`src/rtl/bram_dma.sv`:
```
// bram_dma: single-channel block copy / block fill engine that masters one port of the lower-RAM block RAM.
// Latency: copy takes 3 cycles per byte (+2 per RAM read retry), fill takes 1 cycle per byte; done follows the last write.
// Backpressure: a read that returns with ram_dr low is retried at the same address; start is ignored while a transfer runs.

module bram_dma #(
    parameter int ADDR_W = 16
) (
    input  logic              clka,
    input  logic              rst,
    input  logic              start,
    input  logic              mode,
    input  logic              abort,
    input  logic [ADDR_W-1:0] src,
    input  logic [ADDR_W-1:0] dst,
    input  logic [15:0]       len,
    input  logic [7:0]        fill,
    output logic              busy,
    output logic              done,
    output logic              aborted,
    output logic [15:0]       remaining,
    output logic              ram_cs,
    output logic              ram_we,
    output logic [ADDR_W-1:0] ram_addr,
    output logic [7:0]        ram_di,
    input  logic [7:0]        ram_do,
    input  logic              ram_dr
);

    typedef enum logic [2:0] {
        S_IDLE = 3'd0,
        S_RD   = 3'd1,
        S_CAP  = 3'd2,
        S_WR   = 3'd3,
        S_FIN  = 3'd4
    } state_t;

    state_t            state_q;
    state_t            state_n;
    logic [ADDR_W-1:0] src_q;
    logic [ADDR_W-1:0] dst_q;
    logic [ADDR_W-1:0] src_n;
    logic [ADDR_W-1:0] dst_n;
    logic [ADDR_W-1:0] ram_addr_n;
    logic [15:0]       remaining_n;
    logic              mode_q;
    logic              mode_n;
    logic [7:0]        fill_q;
    logic [7:0]        fill_n;
    logic [7:0]        ram_di_n;
    logic              aborted_n;
    logic              busy_n;
    logic              done_n;
    logic              ram_cs_n;
    logic              ram_we_n;

    // State register
    always_ff @(posedge clka) begin
        if (rst) begin
            state_q <= S_IDLE;
        end else begin
            state_q <= state_n;
        end
    end

    // Next-state decode: abort before a write skips it, abort during a write lets it land first
    always_comb begin
        state_n = state_q;
        case (state_q)
            S_IDLE: begin
                if (start) begin
                    if (len == 16'd0) begin
                        state_n = S_FIN;
                    end else if (mode) begin
                        state_n = S_WR;
                    end else begin
                        state_n = S_RD;
                    end
                end
            end
            S_RD:    state_n = abort ? S_FIN : S_CAP;
            S_CAP: begin
                if (abort) begin
                    state_n = S_FIN;
                end else if (ram_dr) begin
                    state_n = S_WR;
                end else begin
                    state_n = S_RD;
                end
            end
            S_WR: begin
                if (abort || remaining == 16'd1) begin
                    state_n = S_FIN;
                end else if (mode_q) begin
                    state_n = S_WR;
                end else begin
                    state_n = S_RD;
                end
            end
            S_FIN:   state_n = S_IDLE;
            default: state_n = S_IDLE;
        endcase
    end

    // Next values of pointers and outputs; outputs are decoded from the next state so they are registered
    always_comb begin
        src_n       = src_q;
        dst_n       = dst_q;
        remaining_n = remaining;
        mode_n      = mode_q;
        fill_n      = fill_q;
        ram_di_n    = ram_di;
        aborted_n   = aborted;
        ram_addr_n  = ram_addr;
        case (state_q)
            S_IDLE: begin
                if (start) begin
                    src_n       = src;
                    dst_n       = dst;
                    remaining_n = len;
                    mode_n      = mode;
                    fill_n      = fill;
                    ram_di_n    = fill;
                    aborted_n   = 1'b0;
                end
            end
            S_CAP: begin
                // ram_do is only trusted when the read that just completed flagged ready
                if (ram_dr) begin
                    ram_di_n = ram_do;
                end
            end
            S_WR: begin
                dst_n       = dst_q + ADDR_W'(1);
                remaining_n = remaining - 16'd1;
                if (!mode_q) begin
                    src_n = src_q + ADDR_W'(1);
                end
            end
            default: ;
        endcase
        if (abort && (state_q == S_RD || state_q == S_CAP || state_q == S_WR)) begin
            aborted_n = 1'b1;
        end
        if (state_n == S_RD) begin
            ram_addr_n = src_n;
        end else if (state_n == S_WR) begin
            ram_addr_n = dst_n;
        end
        busy_n   = (state_n == S_RD) || (state_n == S_CAP) || (state_n == S_WR);
        done_n   = (state_n == S_FIN);
        ram_cs_n = (state_n == S_RD) || (state_n == S_WR);
        ram_we_n = (state_n == S_WR);
    end

    // Output and datapath registers
    always_ff @(posedge clka) begin
        if (rst) begin
            src_q     <= '0;
            dst_q     <= '0;
            mode_q    <= 1'b0;
            fill_q    <= 8'd0;
            busy      <= 1'b0;
            done      <= 1'b0;
            aborted   <= 1'b0;
            remaining <= 16'd0;
            ram_cs    <= 1'b0;
            ram_we    <= 1'b0;
            ram_addr  <= '0;
            ram_di    <= 8'd0;
        end else begin
            src_q     <= src_n;
            dst_q     <= dst_n;
            mode_q    <= mode_n;
            fill_q    <= fill_n;
            busy      <= busy_n;
            done      <= done_n;
            aborted   <= aborted_n;
            remaining <= remaining_n;
            ram_cs    <= ram_cs_n;
            ram_we    <= ram_we_n;
            ram_addr  <= ram_addr_n;
            ram_di    <= ram_di_n;
        end
    end

endmodule

```
`config.mk`:
```
export PLATFORM = ihp-sg13g2
export DESIGN_NAME = bram_dma
export DESIGN_NICKNAME = d
export VERILOG_FILES = /design/src/rtl/bram_dma.sv
export SDC_FILE = /design/constraint.sdc
export NUM_CORES = 1
export LEC_CHECK = 0
export ABC_CLOCK_PERIOD_IN_PS = 2340
export BUFFER_PORTS_ARGS = -buffer_cell sg13g2_buf_2
export CAP_MARGIN = 30
export CORE_MARGIN = 30
export CORE_UTILIZATION = 48
export DETAILED_ROUTE_END_ITERATION = 6
export HOLD_SLACK_MARGIN = 0.02
export PLACE_DENSITY_LB_ADDON = 0.25
export SETUP_SLACK_MARGIN = 0.3
export SLEW_MARGIN = 20
export SYNTH_ARGS = -nofsm -noshare
export SYNTH_HDL_FRONTEND = slang
export SYNTH_SLANG_ARGS = --single-unit
```
`constraint.sdc`:
```
create_clock -name clka -period 2.34 [get_ports clka]
set_input_delay 0.351 -clock clka [delete_from_list [all_inputs] [get_ports clka]]
set_output_delay 0.351 -clock clka [all_outputs]
set_load 0.1 [all_outputs]
```
-- Yosys cells after proc, flatten, opt, wreduce, memory -nomap -nowiden
Cells that the tools add are included.
- bits in registers: 81
- latch bits: 0
- bits in writable memories: 0
- bits in read-only memories: 0
- bits of input ports: 70
- output and inout port bits: 45
- logic and storage cells: 67
- memories kept: 0
- add/subtract/negate cells: 3
- $mul: 0
- div/mod/pow operators: 0
- order comparisons: 0
- equal/unequal tests: 10
- shifts and indexed selects: 0
- mux-type cells: 24
- bitwise logic cells: 0
- reductions and logical operators: 18
- operators with widths (cell ; count):
    $mux W16 ; 6
    $pmux W16 S2 ; 3
    $add A16 B1 Y16 const B ; 2
    $eq A16 B1 Y1 const B ; 1
    $logic_not A16 Y1 ; 1
    $mux W8 ; 2
    $pmux W8 S2 ; 1
    $sub A16 B1 Y16 const B ; 1
    $mux W3 ; 5
    $eq A3 B2 Y1 const B ; 4
    $pmux W3 S4 ; 1
    $reduce_bool A2 Y1 ; 5
    $eq A3 B1 Y1 const B ; 2
    $logic_or A1 B1 Y1 ; 6
    $mux W2 ; 3
    $reduce_and A2 Y1 ; 3
    $ne A2 B2 Y1 const B ; 2
    $eq A3 B3 Y1 const B ; 1
    $logic_not A3 Y1 ; 1
    $mux W1 ; 3
    $reduce_and A3 Y1 ; 1
    $logic_and A1 B1 Y1 ; 1

-- Longest topological paths before layout
Gate-level depths: netlist of the first run.
- depth after elaboration: 7
- mapped depth: 11
- depth with buffers taken out: 6

-- Least setup slack after synthesis of the first run
OpenSTA, ideal clock, no wires.
- path kind: register to register
- start point: reg remaining[0]
- end point: reg ram_addr[5]
- library setup time: 0.128 ns
- arrival time: 1.548 ns
- required time: 2.212 ns
- setup slack: 0.664 ns
- cell stages (with the launch flop): 10
- buffers on the path: 3
- period minus slack after synthesis: 1.676 ns
- cell sequence: dfrbpq_1 > buf_4 > nor2b_1 > nand4_1 > o21ai_1 > nand2_2 > buf_8 > buf_16 > mux2_1 > o21ai_1
- longest elaborated chain between the ends: 6
- elaborated cells between the ends (all ways): 8
- classes of those cells: eq/ne (3); mux (3); reduce/logical (2)
- ends and longest elaborated chain (element ; RTL line ; source):
    from (decl) ; 20 ; output logic [15:0] remaining,
    from (signal assigned) ; 178 ; remaining <= remaining_n;
    $eq A16 B1 Y1 * ; 91 ; if (abort || remaining == 16'd1) begin
    $logic_or A1 B1 Y1 * ; 91 ;
    $mux W3 * ; 91 ;
    $pmux W3 S4 * ; 68 ; case (state_q)
    $eq A3 B1 Y1 / $eq A3 B2 Y1 (equally long branches) ; 144, 146 ;
    $mux W16 / $reduce_bool A2 Y1 (equally long branches) ; -- ;
    to (signal assigned) ; 181 ; ram_addr <= ram_addr_n;
    to (decl) ; 23 ; output logic [ADDR_W-1:0] ram_addr,
Every way passes the cells marked *; elsewhere a longest branch is shown, timed or not.
A chain may end at the register's enable or synchronous reset.

-- Worst setup path after layout of the first run
- start point: reg state_q[0]
- end point: reg ram_addr[0]
- longest elaborated chain between the ends: 4
- elaborated cells between the ends (all ways): 13
- classes of those cells: eq/ne (5); mux (6); reduce/logical (2)
- ends and longest elaborated chain (element ; RTL line ; source):
    from (decl) ; 37 ; state_t state_q;
    from (signal assigned) ; 61 ; state_q <= state_n;
    $eq A3 B2 Y1, or another cell as far along ; 68, 114 ;
    $pmux W3 S4 / $pmux W16 S2 (equally long branches) ; 68, 114 ;
    $eq A3 B1 Y1, or another cell as far along ; 144 ; if (state_n == S_RD) begin
    $mux W16 / $reduce_bool A2 Y1 (equally long branches) ; -- ;
Several ways; a longest one is shown, not always the timed one. The select of a mux whose other input is x is not followed.

==> run metrics, run 1 <==
status finished, violations left; failing checks fanout limit; core area 18,550 µm²; via count 4,841; routed wire length 22,850 µm; initial DRC count 256; Buffers on Ports 114; max-fanout violation count 1; family with the most delay on the worst path buffers and inverters; dominant cells by area after synthesis dfrbpq_1, mux2_1, nor2_1; PwrDens 352.6 nW/µm²; Post-DRT Antenna Nets 0; Rows 36; slowest cell on the critical path a22oi_1; CP peak stage delay 0.39 ns; final net count 842; hold path depth 3; Hold Path Class in -> reg; Synth area leader dfrbpq_1; die area 38,710 µm²; commonest cells in the netlist dfrbpq_1, nor2_1, o21ai_1; critical path type reg -> reg; post_cts resized 0; gp weighted congestion 0.5515; area grow syn2layout 19.32%; Overflow after GRT 0; Crit path top cell by count buf_1; CTS tree built; worst r2r dst ram_addr[0]; # Taps 0; worst-skew pair later-pin latency 0.34 ns; CP startpoint kind register; Post-Syn Area 8978 µm²; R2R Setup Slk 0.52 ns; vias in the first global route 4,812; Clock Pin Slew Worst Setup and Hold Paths 0.03 ns; drt pass-1 iters 4; Final Hold Slack 0.2068 ns; largest net degree at the start of global routing 17; Hold Path End remaining[15]; final hold vios 0; crit path buf inv count 3; RSZ-0062 raised after global routing no; Initial Util 48.40%; routed len/inst 29.64 µm; ys flop type dfrbpq_1; Mean Syn Cell Area 15.83 µm²; leakage power 539.5 nW; Setup Skew 0.007073 ns; Sink Count 79; IO Pins 115; crit path DAT 2.03 ns; filler instances 1,040; worst path cell trace buf_1 > nor2_2 > buf_1 > a22oi_1 > buf_1 > a221oi_1 > mux2_2 > o21ai_1; final worst path period share 77.87%; area share of the largest cell type after synthesis 43.11%; Mapped Cells 567; flops & latches, synth 79; Fin Setup TNS 0 ns; Slew HR 82.46%; top-count cell post-synth dfrbpq_1; final worst path period need 1.822 ns; worst-margin pin slew 0.4399 ns; Hold Crit Start len[15]; fin. max-slew vios 0; Post-CTS Setup Bufs 0; initial antenna violation count 0; Residual DRC 0; Vias/cell 6.279; Crit. End Element register; final-report setup violation count 0; Die X 196.8 µm; reg-to-reg critical path startpoint state_q[0]; cell depth of the worst flop-to-flop path 8; H-tree levels 4; Die Ht 196.8 µm; CP Max Fanout 8; Max-Cap Viols 0; upper clock frequency limit 548.8 MHz; global-route wire length before repair 34,140 µm; Req. time, crit path 2.55 ns; Netlist cell types 37; Hold-fix buffers, CTS 0; clk buf depth 2; Yosys warnings 1; Worst VDD drop 0.003776 V; hpwl dp 18,860 µm; GR Util All Layers 7.856%; clock root cell buf_4; antenna diode count 0; register area share after synthesis 43.11%; CTS Buf Count 17; layout cell share with drive strength beyond 1 19.58%
[report_power, final]
part	total [mW]	internal (mW)	switching [mW]
Combinational	0.838	0.249	0.589
Clock	0.863	0.516	0.346
Sequential	2.08	2.00	0.0794
Total	3.78	2.76	1.01
[worst min-delay path, cell delays in order]
cell	delay, ns
buf_2	0.06
nand2_1	0.04
a21oi_1	0.05
[flip-flops by register name, indices dropped and copies added, names as in the netlist]
signal	cells
ram_di	8
src_q	16
mode_q	1
state_q	3
ram_we	1
aborted	1
busy	1
remaining	16
ram_addr	16
dst_q	16
[cells in the final DEF, fill, tap and decap left out, types with 9 or more instances in the layout]
cell type,n
a22oi_1,27
mux2_1,31
tiehi,79
and2_1,11
buf_8,16
dfrbpq_1,79
nand3_1,22
buf_1,43
nand2b_1,10
buf_2,116
nand4_1,14
o21ai_1,46
nor2b_1,9
nor3_1,30
a21oi_1,41
nand2_1,21
a221oi_1,19
inv_1,26
nor4_1,9
nor2_1,59
[worst max path at each step]
stage	startpoint	end	slack, ns	cells after the start
global route	state_q[0]	ram_addr[0]	0.36	8
global placement	len[0]	ram_addr[10]	0.45	9
finish	state_q[0]	ram_addr[0]	0.52	8
detailed placement	len[9]	ram_addr[10]	0.38	9
floorplan	remaining[0]	ram_addr[5]	0.66	9
CTS	state_q[0]	ram_addr[0]	0.49	8
[through the flow]
step                      total power, mW  cells  util, %  worst slack (ns)  area [µm²]
final                               3.777    771    57.75            0.5179       10710
after CTS                           3.803    771    57.75            0.4901       10710
after detailed placement            2.931    753    55.60            0.3769       10310
after floorplan                     2.730    645        -            0.6645        9544
after global placement              2.917    753    55.60            0.4480       10310
after global routing                3.922    771    57.75            0.3635       10710
[cell type report]
type                            count  area [µm²]  area share [%]
Tie cell                           79       573.4           5.352
Inverter                           25       136.1           1.270
Clock inverter                      1       5.443         0.05081
Clock buffer                       17       391.9           3.659
Timing Repair Buffer              159        1364           12.74
Sequential cell                    79        3870           36.13
Multi-Input combinational cell    411        4371           40.80
[cells by family after synthesis]
kind of cell / count (synthesis) / synth area share, %
AND/OR/NAND/NOR: 232 / 24.84
AO/OA/AOI/OAI: 141 / 16.26
flip-flops: 79 / 43.11
buffers and inverters: 76 / 8.125
multiplexers: 34 / 6.933
XOR/XNOR: 4 / 0.6468
other: 1 / 0.08085
[layer usage]
metal | vias to the layer above | global-route usage (%) | wire [µm]
Metal1 | 2443 | - | -
Metal2 | 2204 | 19.88 | 11710
Metal3 | 192 | 12.15 | 10120
Metal4 | 2 | 0.2613 | 998
Metal5 | - | 0 | 19
No activity file was read; power rests on OpenSTA's default activity.
==> run 2: changes to the inputs <==
Settings changed: ABC_AREA from default to 1, ABC_CLOCK_PERIOD_IN_PS 2340 to 1610.
Clock period 2.34 ns to 1.61 ns, I/O delays scaled along.
==> run metrics, run 2 <==
initial DRC count 487 (+90%); PwrDens 471.8 nW/µm² (+34%); CP startpoint kind register; hpwl dp 17,360 µm (-8.0%); CP Max Fanout 2 (-6); Rows 34 (-5.6%); CP peak stage delay 0.19 ns (-0.20 ns); status finished, violations left; flops & latches, synth 79 (unchanged); Clk pwr share 24.4% (+1.5 points); largest net degree at the start of global routing 17 (unchanged); part of the power in registers 51.3% (-3.7 points); commonest cells in the netlist dfrbpq_1, nand2_1, a21oi_1; fin. max-slew vios 0 (unchanged); CTS tree built; Reg area 3914 µm² (+1.1%); Mapped Cells 565 (-0.35%); initial antenna violation count 0 (unchanged); clk buf depth 2 (unchanged); via count 5,544 (+15%); worst-margin pin slew 0.2632 ns (-0.1766 ns); area of the multi-input gates 4023 µm² (-8.0%); antenna diode count 0 (unchanged); vias in the first global route 5,185 (+7.8%); dominant cells by area after synthesis dfrbpq_1, a21oi_1, nand2_1; failing checks fanout limit, setup timing; H-tree levels 4 (unchanged); Place WS -0.2187 ns (-0.5956 ns); routed wire length 24,770 µm (+8.4%); routed len/inst 25.61 µm (-14%); Residual DRC 0 (unchanged); Req. time, crit path 1.82 ns (-0.73 ns); Die Ht 189.8 µm (-3.5%); final hold vios 0 (unchanged); filler instances 736 (-29%); Hold-fix buffers, CTS 0 (unchanged); final-report setup violation count 25 (+25); Finished Core Util 73.74% (+16 points); crit path buf inv count 10 (+7); top-count cell post-synth dfrbpq_1; Crit. End Element register; Setup Skew 0.005632 ns (-0.001440 ns); Psw 1.565 mW (+54%); # Taps 0 (unchanged); Max-Cap Viols 0 (unchanged); combinational share of power 24.3% (+2.1 points); max-fanout violation count 1 (unchanged); final worst path period share 114.1% (+36 points); area share of the largest cell type after synthesis 47.83% (+4.7 points); global-route wire length before repair 34,710 µm (+1.7%); RSZ-0062 raised after global routing yes; worst setup margin -0.2267 ns (-0.7446 ns); family with the most delay on the worst path buffers and inverters; Yosys warnings 1 (unchanged); gp weighted congestion 0.5569 (+0.98%); Post-Syn Area 8092 µm² (-9.9%); layout cell share with drive strength beyond 1 30.61% (+11 points); Initial Util 48.58% (+0.19 points); final net count 1,024 (+22%); most common cell after layout, fill and taps aside buf_1; Slew HR 89.50% (+7.0 points); R2R Setup Slk -0.23 ns (-0.74 ns); core area 16,660 µm² (-10%); Vias/cell 5.733 (-8.7%); Sink Count 79 (unchanged); Post-DRT Antenna Nets 0 (unchanged); crit path DAT 2.04 ns (about the same); Hold Path Class in -> reg; upper clock frequency limit 544.5 MHz (-0.80%); Netlist cell types 28 (-24%); Pint 4.229 mW (+53%); Buffers on Ports 114 (unchanged); Total Power 5.794 mW (+53%); leakage power 366.5 nW (-32%); Die X 189.8 µm (-3.5%); CTS Buf Count 17 (unchanged); switching share of power 27.01% (+0.14 points); Mean Syn Cell Area 14.32 µm² (-9.5%); ys flop type dfrbpq_1; register area share after synthesis 47.83% (+4.7 points); area grow syn2layout 51.77%; slowest cell on the critical path dfrbpq_2; clock root cell buf_4; Worst VDD drop 0.009069 V (+140%); critical path type reg -> reg; IO Pins 115 (unchanged); die area 36,040 µm² (-6.9%); commonest cells after routing, fill and taps aside buf_1, buf_2, tiehi, dfrbpq_1; Clock Pin Slew Worst Setup and Hold Paths 0.04 ns (about the same); worst-skew pair later-pin latency 0.34 ns (about the same); final worst path period need 1.837 ns (+0.01462 ns); GR Util All Layers 8.416% (+0.56 points); Overflow after GRT 0 (unchanged); Synth area leader dfrbpq_1; drt pass-1 iters 4 (unchanged); worst path cell trace nand2_2 > nor3_2 > nand2_2 > nor2b_2 > buf_1 > buf_1 > buf_2 > buf_2 > buf_1 > buf_1 > buf_2 > buf_2 > buf_1 > buf_2 > nor2_2 > o21ai_1 > a22oi_1 > a21oi_1; Final Hold Slack 0.07979 ns (-0.1270 ns)
run 2: changes by cell type in the layout (fill, tap and decap cells not counted), moves of 26 or more:
| cell | before | now |
|---|---|---|
| buf_1 | 43 | 175 |
| nand2_1 | 21 | 52 |
| buf_2 | 116 | 142 |
| mux2_1 | 31 | 0 |
| nor2_1 | 59 | 32 |
run 2: layout make-up:
cell class | count | share of cell area (%)
timing repair buffer | 323 | 24.08
tie | 79 | 4.668
clock inverter | 1 | 0.04432
clock buffer | 31 | 4.018
inverter | 47 | 2.571
sequential | 79 | 31.87
multi-input combinational | 407 | 32.75
run 2: metal layers:
layer	track usage, %	wire length, µm
Metal5	0	45
Metal4	0.2336	1949
Metal3	12.55	9934
Metal2	21.96	12840
run 2: final timing paths:
| path | startpoint | to | depth (start not counted) |
|---|---|---|---|
| worst max-delay path | dst_q[0] | ram_addr[6] | 18 |
| worst min-delay path | rst | src_q[6] | 2 |
| worst max register to register | dst_q[0] | ram_addr[6] | 18 |
| worst min register to register | remaining[9] | remaining[9] | 2 |
run 2: logic make-up (layout without fill, tap and decap cells):
group,Yosys count,after routing,share of synthesized area (%)
buf+inv,78,402,6.257
xor+xnor,2,2,0.3588
flops,79,79,47.83
other cells,1,79,0.08970
compound gates,159,159,19.49
simple gates,246,246,25.97
run 2: metrics by stage:
step                      std cells  area [µm²]  setup TNS (ns)
after detailed placement        818       10320          -2.686
after floorplan                 643        8840               0
after CTS                       929       11670               0
after global placement          818       10320          -2.462
after global routing            967       12280          -4.819
final                           967       12280          -2.612
run 2: worst reg2reg max path, stage by stage, from the launching register on:
cell,delay [ns]
dfrbpq_2,0.19
nand2_2,0.06
nor3_2,0.14
nand2_2,0.09
nor2b_2,0.08
buf_1,0.09
buf_1,0.07
buf_2,0.07
buf_2,0.06
buf_1,0.06
buf_1,0.06
buf_2,0.08
buf_2,0.07
buf_1,0.06
buf_2,0.08
nor2_2,0.03
o21ai_1,0.19
a22oi_1,0.12
a21oi_1,0.09
run 2: repair_timing:
action,CTS,global route
endpoints found under the setup margin,69,72
gates resized for setup,60,68
setup buffers,79,38
pin swaps,35,42
run 2: power by group through the flow:
stage / Combinational, mW / Clock [mW] / Sequential [mW]
final: 1.41 / 1.41 / 2.97
after global routing: 1.49 / 1.50 / 2.98
after CTS: 1.26 / 1.41 / 2.97
after detailed placement: 1.15 / 0 / 3.00
after global placement: 1.13 / 0 / 2.99
after floorplan: 0.463 / 0 / 3.33
==> run 3: changes to the inputs <==
Settings changed: ABC_CLOCK_PERIOD_IN_PS 1610 to 1600, PLACE_DENSITY from default to 0.76, PLACE_DENSITY_LB_ADDON 0.25 to default.
Clock period 1.61 ns to 1.6 ns, I/O delays scaled along.
==> run metrics, run 3 (synthesis gave the netlist of run 2 again) <==
area grow syn2layout 51.30%; worst-margin pin slew 0.2328 ns (-0.03048 ns); initial antenna violation count 0 (unchanged); Crit path top cell by count buf_1; CTS Buf Count 17 (unchanged); GR Util All Layers 8.562% (+0.15 points); Psw 1.562 mW (-0.20%); final hold vios 0 (unchanged); # Taps 0 (unchanged); Pint 4.250 mW (+0.50%); Initial Util 48.58% (unchanged); Fin Setup TNS -1.968 ns (+0.6432 ns); PwrDens 474.7 nW/µm² (+0.62%); most common cell after layout, fill and taps aside buf_1; largest net degree at the start of global routing 17 (unchanged); final worst path period need 1.838 ns (+0.001281 ns); family with the most delay on the worst path buffers and inverters; Vias/cell 5.750 (+0.29%); filler instances 730 (-0.82%); antenna diode count 0 (unchanged); Overflow after GRT 0 (unchanged); final worst path period share 114.9% (+0.79 points); worst-skew pair later-pin latency 0.34 ns (about the same); IO Pins 115 (unchanged); slowest cell on the critical path dfrbpq_2; CP Max Fanout 2 (unchanged); wire length on Metal4 1986 µm (+1.9%); clk buf depth 2 (unchanged); hpwl dp 17,550 µm (+1.1%); Max-Cap Viols 0 (unchanged); max layer used Metal5; commonest cells after routing, fill and taps aside buf_1, buf_2, tiehi, dfrbpq_1; core area 16,660 µm² (unchanged); Metal2 wire length 12,370 µm (-3.6%); Place WS -0.1276 ns (+0.09102 ns); Residual DRC 0 (unchanged); vias in the first global route 5,159 (-0.50%); crit path DAT 2.04 ns (about the same); Buffers on Ports 114 (unchanged); area of the multi-input gates 4028 µm² (+0.14%); placed cell areas 10,350 µm² (+0.32%); Clock Pin Slew Worst Setup and Hold Paths 0.04 ns (about the same); final-report setup violation count 20 (-20%); status finished, violations left; die area 36,040 µm² (unchanged); Clk pwr share 24.2% (-0.2 points); Setup Skew 0.01084 ns (+0.005203 ns); combinational share of power 24.4% (about the same); RSZ-0062 raised after global routing yes; routed wire length 24,570 µm (-0.79%); Final Cell Area 12,240 µm² (-0.31%); CP startpoint kind register; part of the power in registers 51.5% (+0.2 points); layout cell share with drive strength beyond 1 30.99% (+0.38 points); Sink Count 79 (unchanged); Hold-fix buffers, CTS 0 (unchanged); Metal3 routed WL 10,150 µm (+2.2%); CP peak stage delay 0.20 ns (about the same); worst path cell trace nand2_2 > nor3_2 > buf_1 > buf_1 > buf_1 > buf_1 > buf_1 > buf_1 > buf_1 > buf_1 > buf_1 > buf_1 > buf_1 > buf_1 > buf_2 > nor2_2 > nor3_2 > nor2b_2 > inv_2 > a22oi_1 > o21ai_1; leakage power 369.8 nW (+0.89%); Rows 34 (unchanged); final net count 1,026 (+0.20%); Die X 189.8 µm (unchanged); fin. max-slew vios 0 (unchanged); H-tree levels 4 (unchanged); Worst VDD drop 0.006466 V (-29%); critical path type reg -> reg; Req. time, crit path 1.81 ns (about the same); gp weighted congestion 0.5610 (+0.74%); Hold Path Class in -> reg; Crit. End Element register; drt pass-1 iters 4 (unchanged); crit path buf inv count 14 (+4); max-fanout violation count 1 (unchanged); Reg area 3910 µm² (about the same); failing checks fanout limit, setup timing; clock root cell buf_4; Slew HR 90.72% (+1.2 points); Die Ht 189.8 µm (unchanged); CTS tree built; via count 5,566 (+0.40%); Post-DRT Antenna Nets 0 (unchanged); routed len/inst 25.38 µm (-0.89%); initial DRC count 386 (-21%); switching share of power 26.87% (-0.14 points); worst setup margin -0.2379 ns (-0.01128 ns); global-route wire length before repair 35,160 µm (+1.3%); upper clock frequency limit 544.1 MHz (about the same)
-- run 3: final timing paths --
kind / from / end / slack (ns) / cells after the start
setup / recovery: dst_q[1] / ram_addr[4] / -0.24 / 21
hold / removal: rst / src_q[6] / 0.11 / 2
setup reg to reg: dst_q[1] / ram_addr[4] / -0.24 / 21
hold reg to reg: aborted / aborted / 0.32 / 2
-- run 3: what timing repair did --
item                       CTS  global route
resized for setup           68            55
setup buffers               70            46
pin swaps                   30            48
hold endpoints to repair     0             0
gates cloned                 0             0
setup endpoints to repair   70            66
-- run 3: cell type report --
type                       instances  area share, %
multi-input combinational        407          32.90
clock buffer                      30          3.972
clock inverter                     1        0.04446
sequential                        79          31.94
timing repair buffer             325          23.90
inverter                          47          2.564
tie                               79          4.683
-- run 3: worst reg2reg max path, delay by kind of cell, from the launching register on --
kind | cells | stage delay, ns
buffers and inverters | 14 | 0.96
and+or+nand+nor | 5 | 0.40
DFF | 1 | 0.20
AOI/OAI and AO/OA | 2 | 0.16
-- run 3: power by group through the flow --
stage               registers [mW]  logic (mW)  clock network, mW
floorplan                     3.35       0.468                  0
global placement              3.01        1.14                  0
detailed placement            3.02        1.16                  0
CTS                           2.99        1.25               1.42
global route                  3.00        1.51               1.50
finish                        2.99        1.42               1.40
-- run 3: layer usage --
metal   track usage [%]  up-vias
Metal1                -     2717
Metal2            21.84     2506
Metal3            13.03      337
Metal4           0.4058        6
Metal5                0        -
-- run 3: per-stage QoR --
step	hold slack, ns	power [mW]	cells	util, %
floorplan	0.2935	3.820	643	-
global placement	0.3069	4.148	821	62.14
detailed placement	0.3142	4.183	821	62.14
CTS	0.08805	5.663	922	69.79
global route	0.07768	6.006	968	73.51
finish	0.1105	5.812	968	73.51
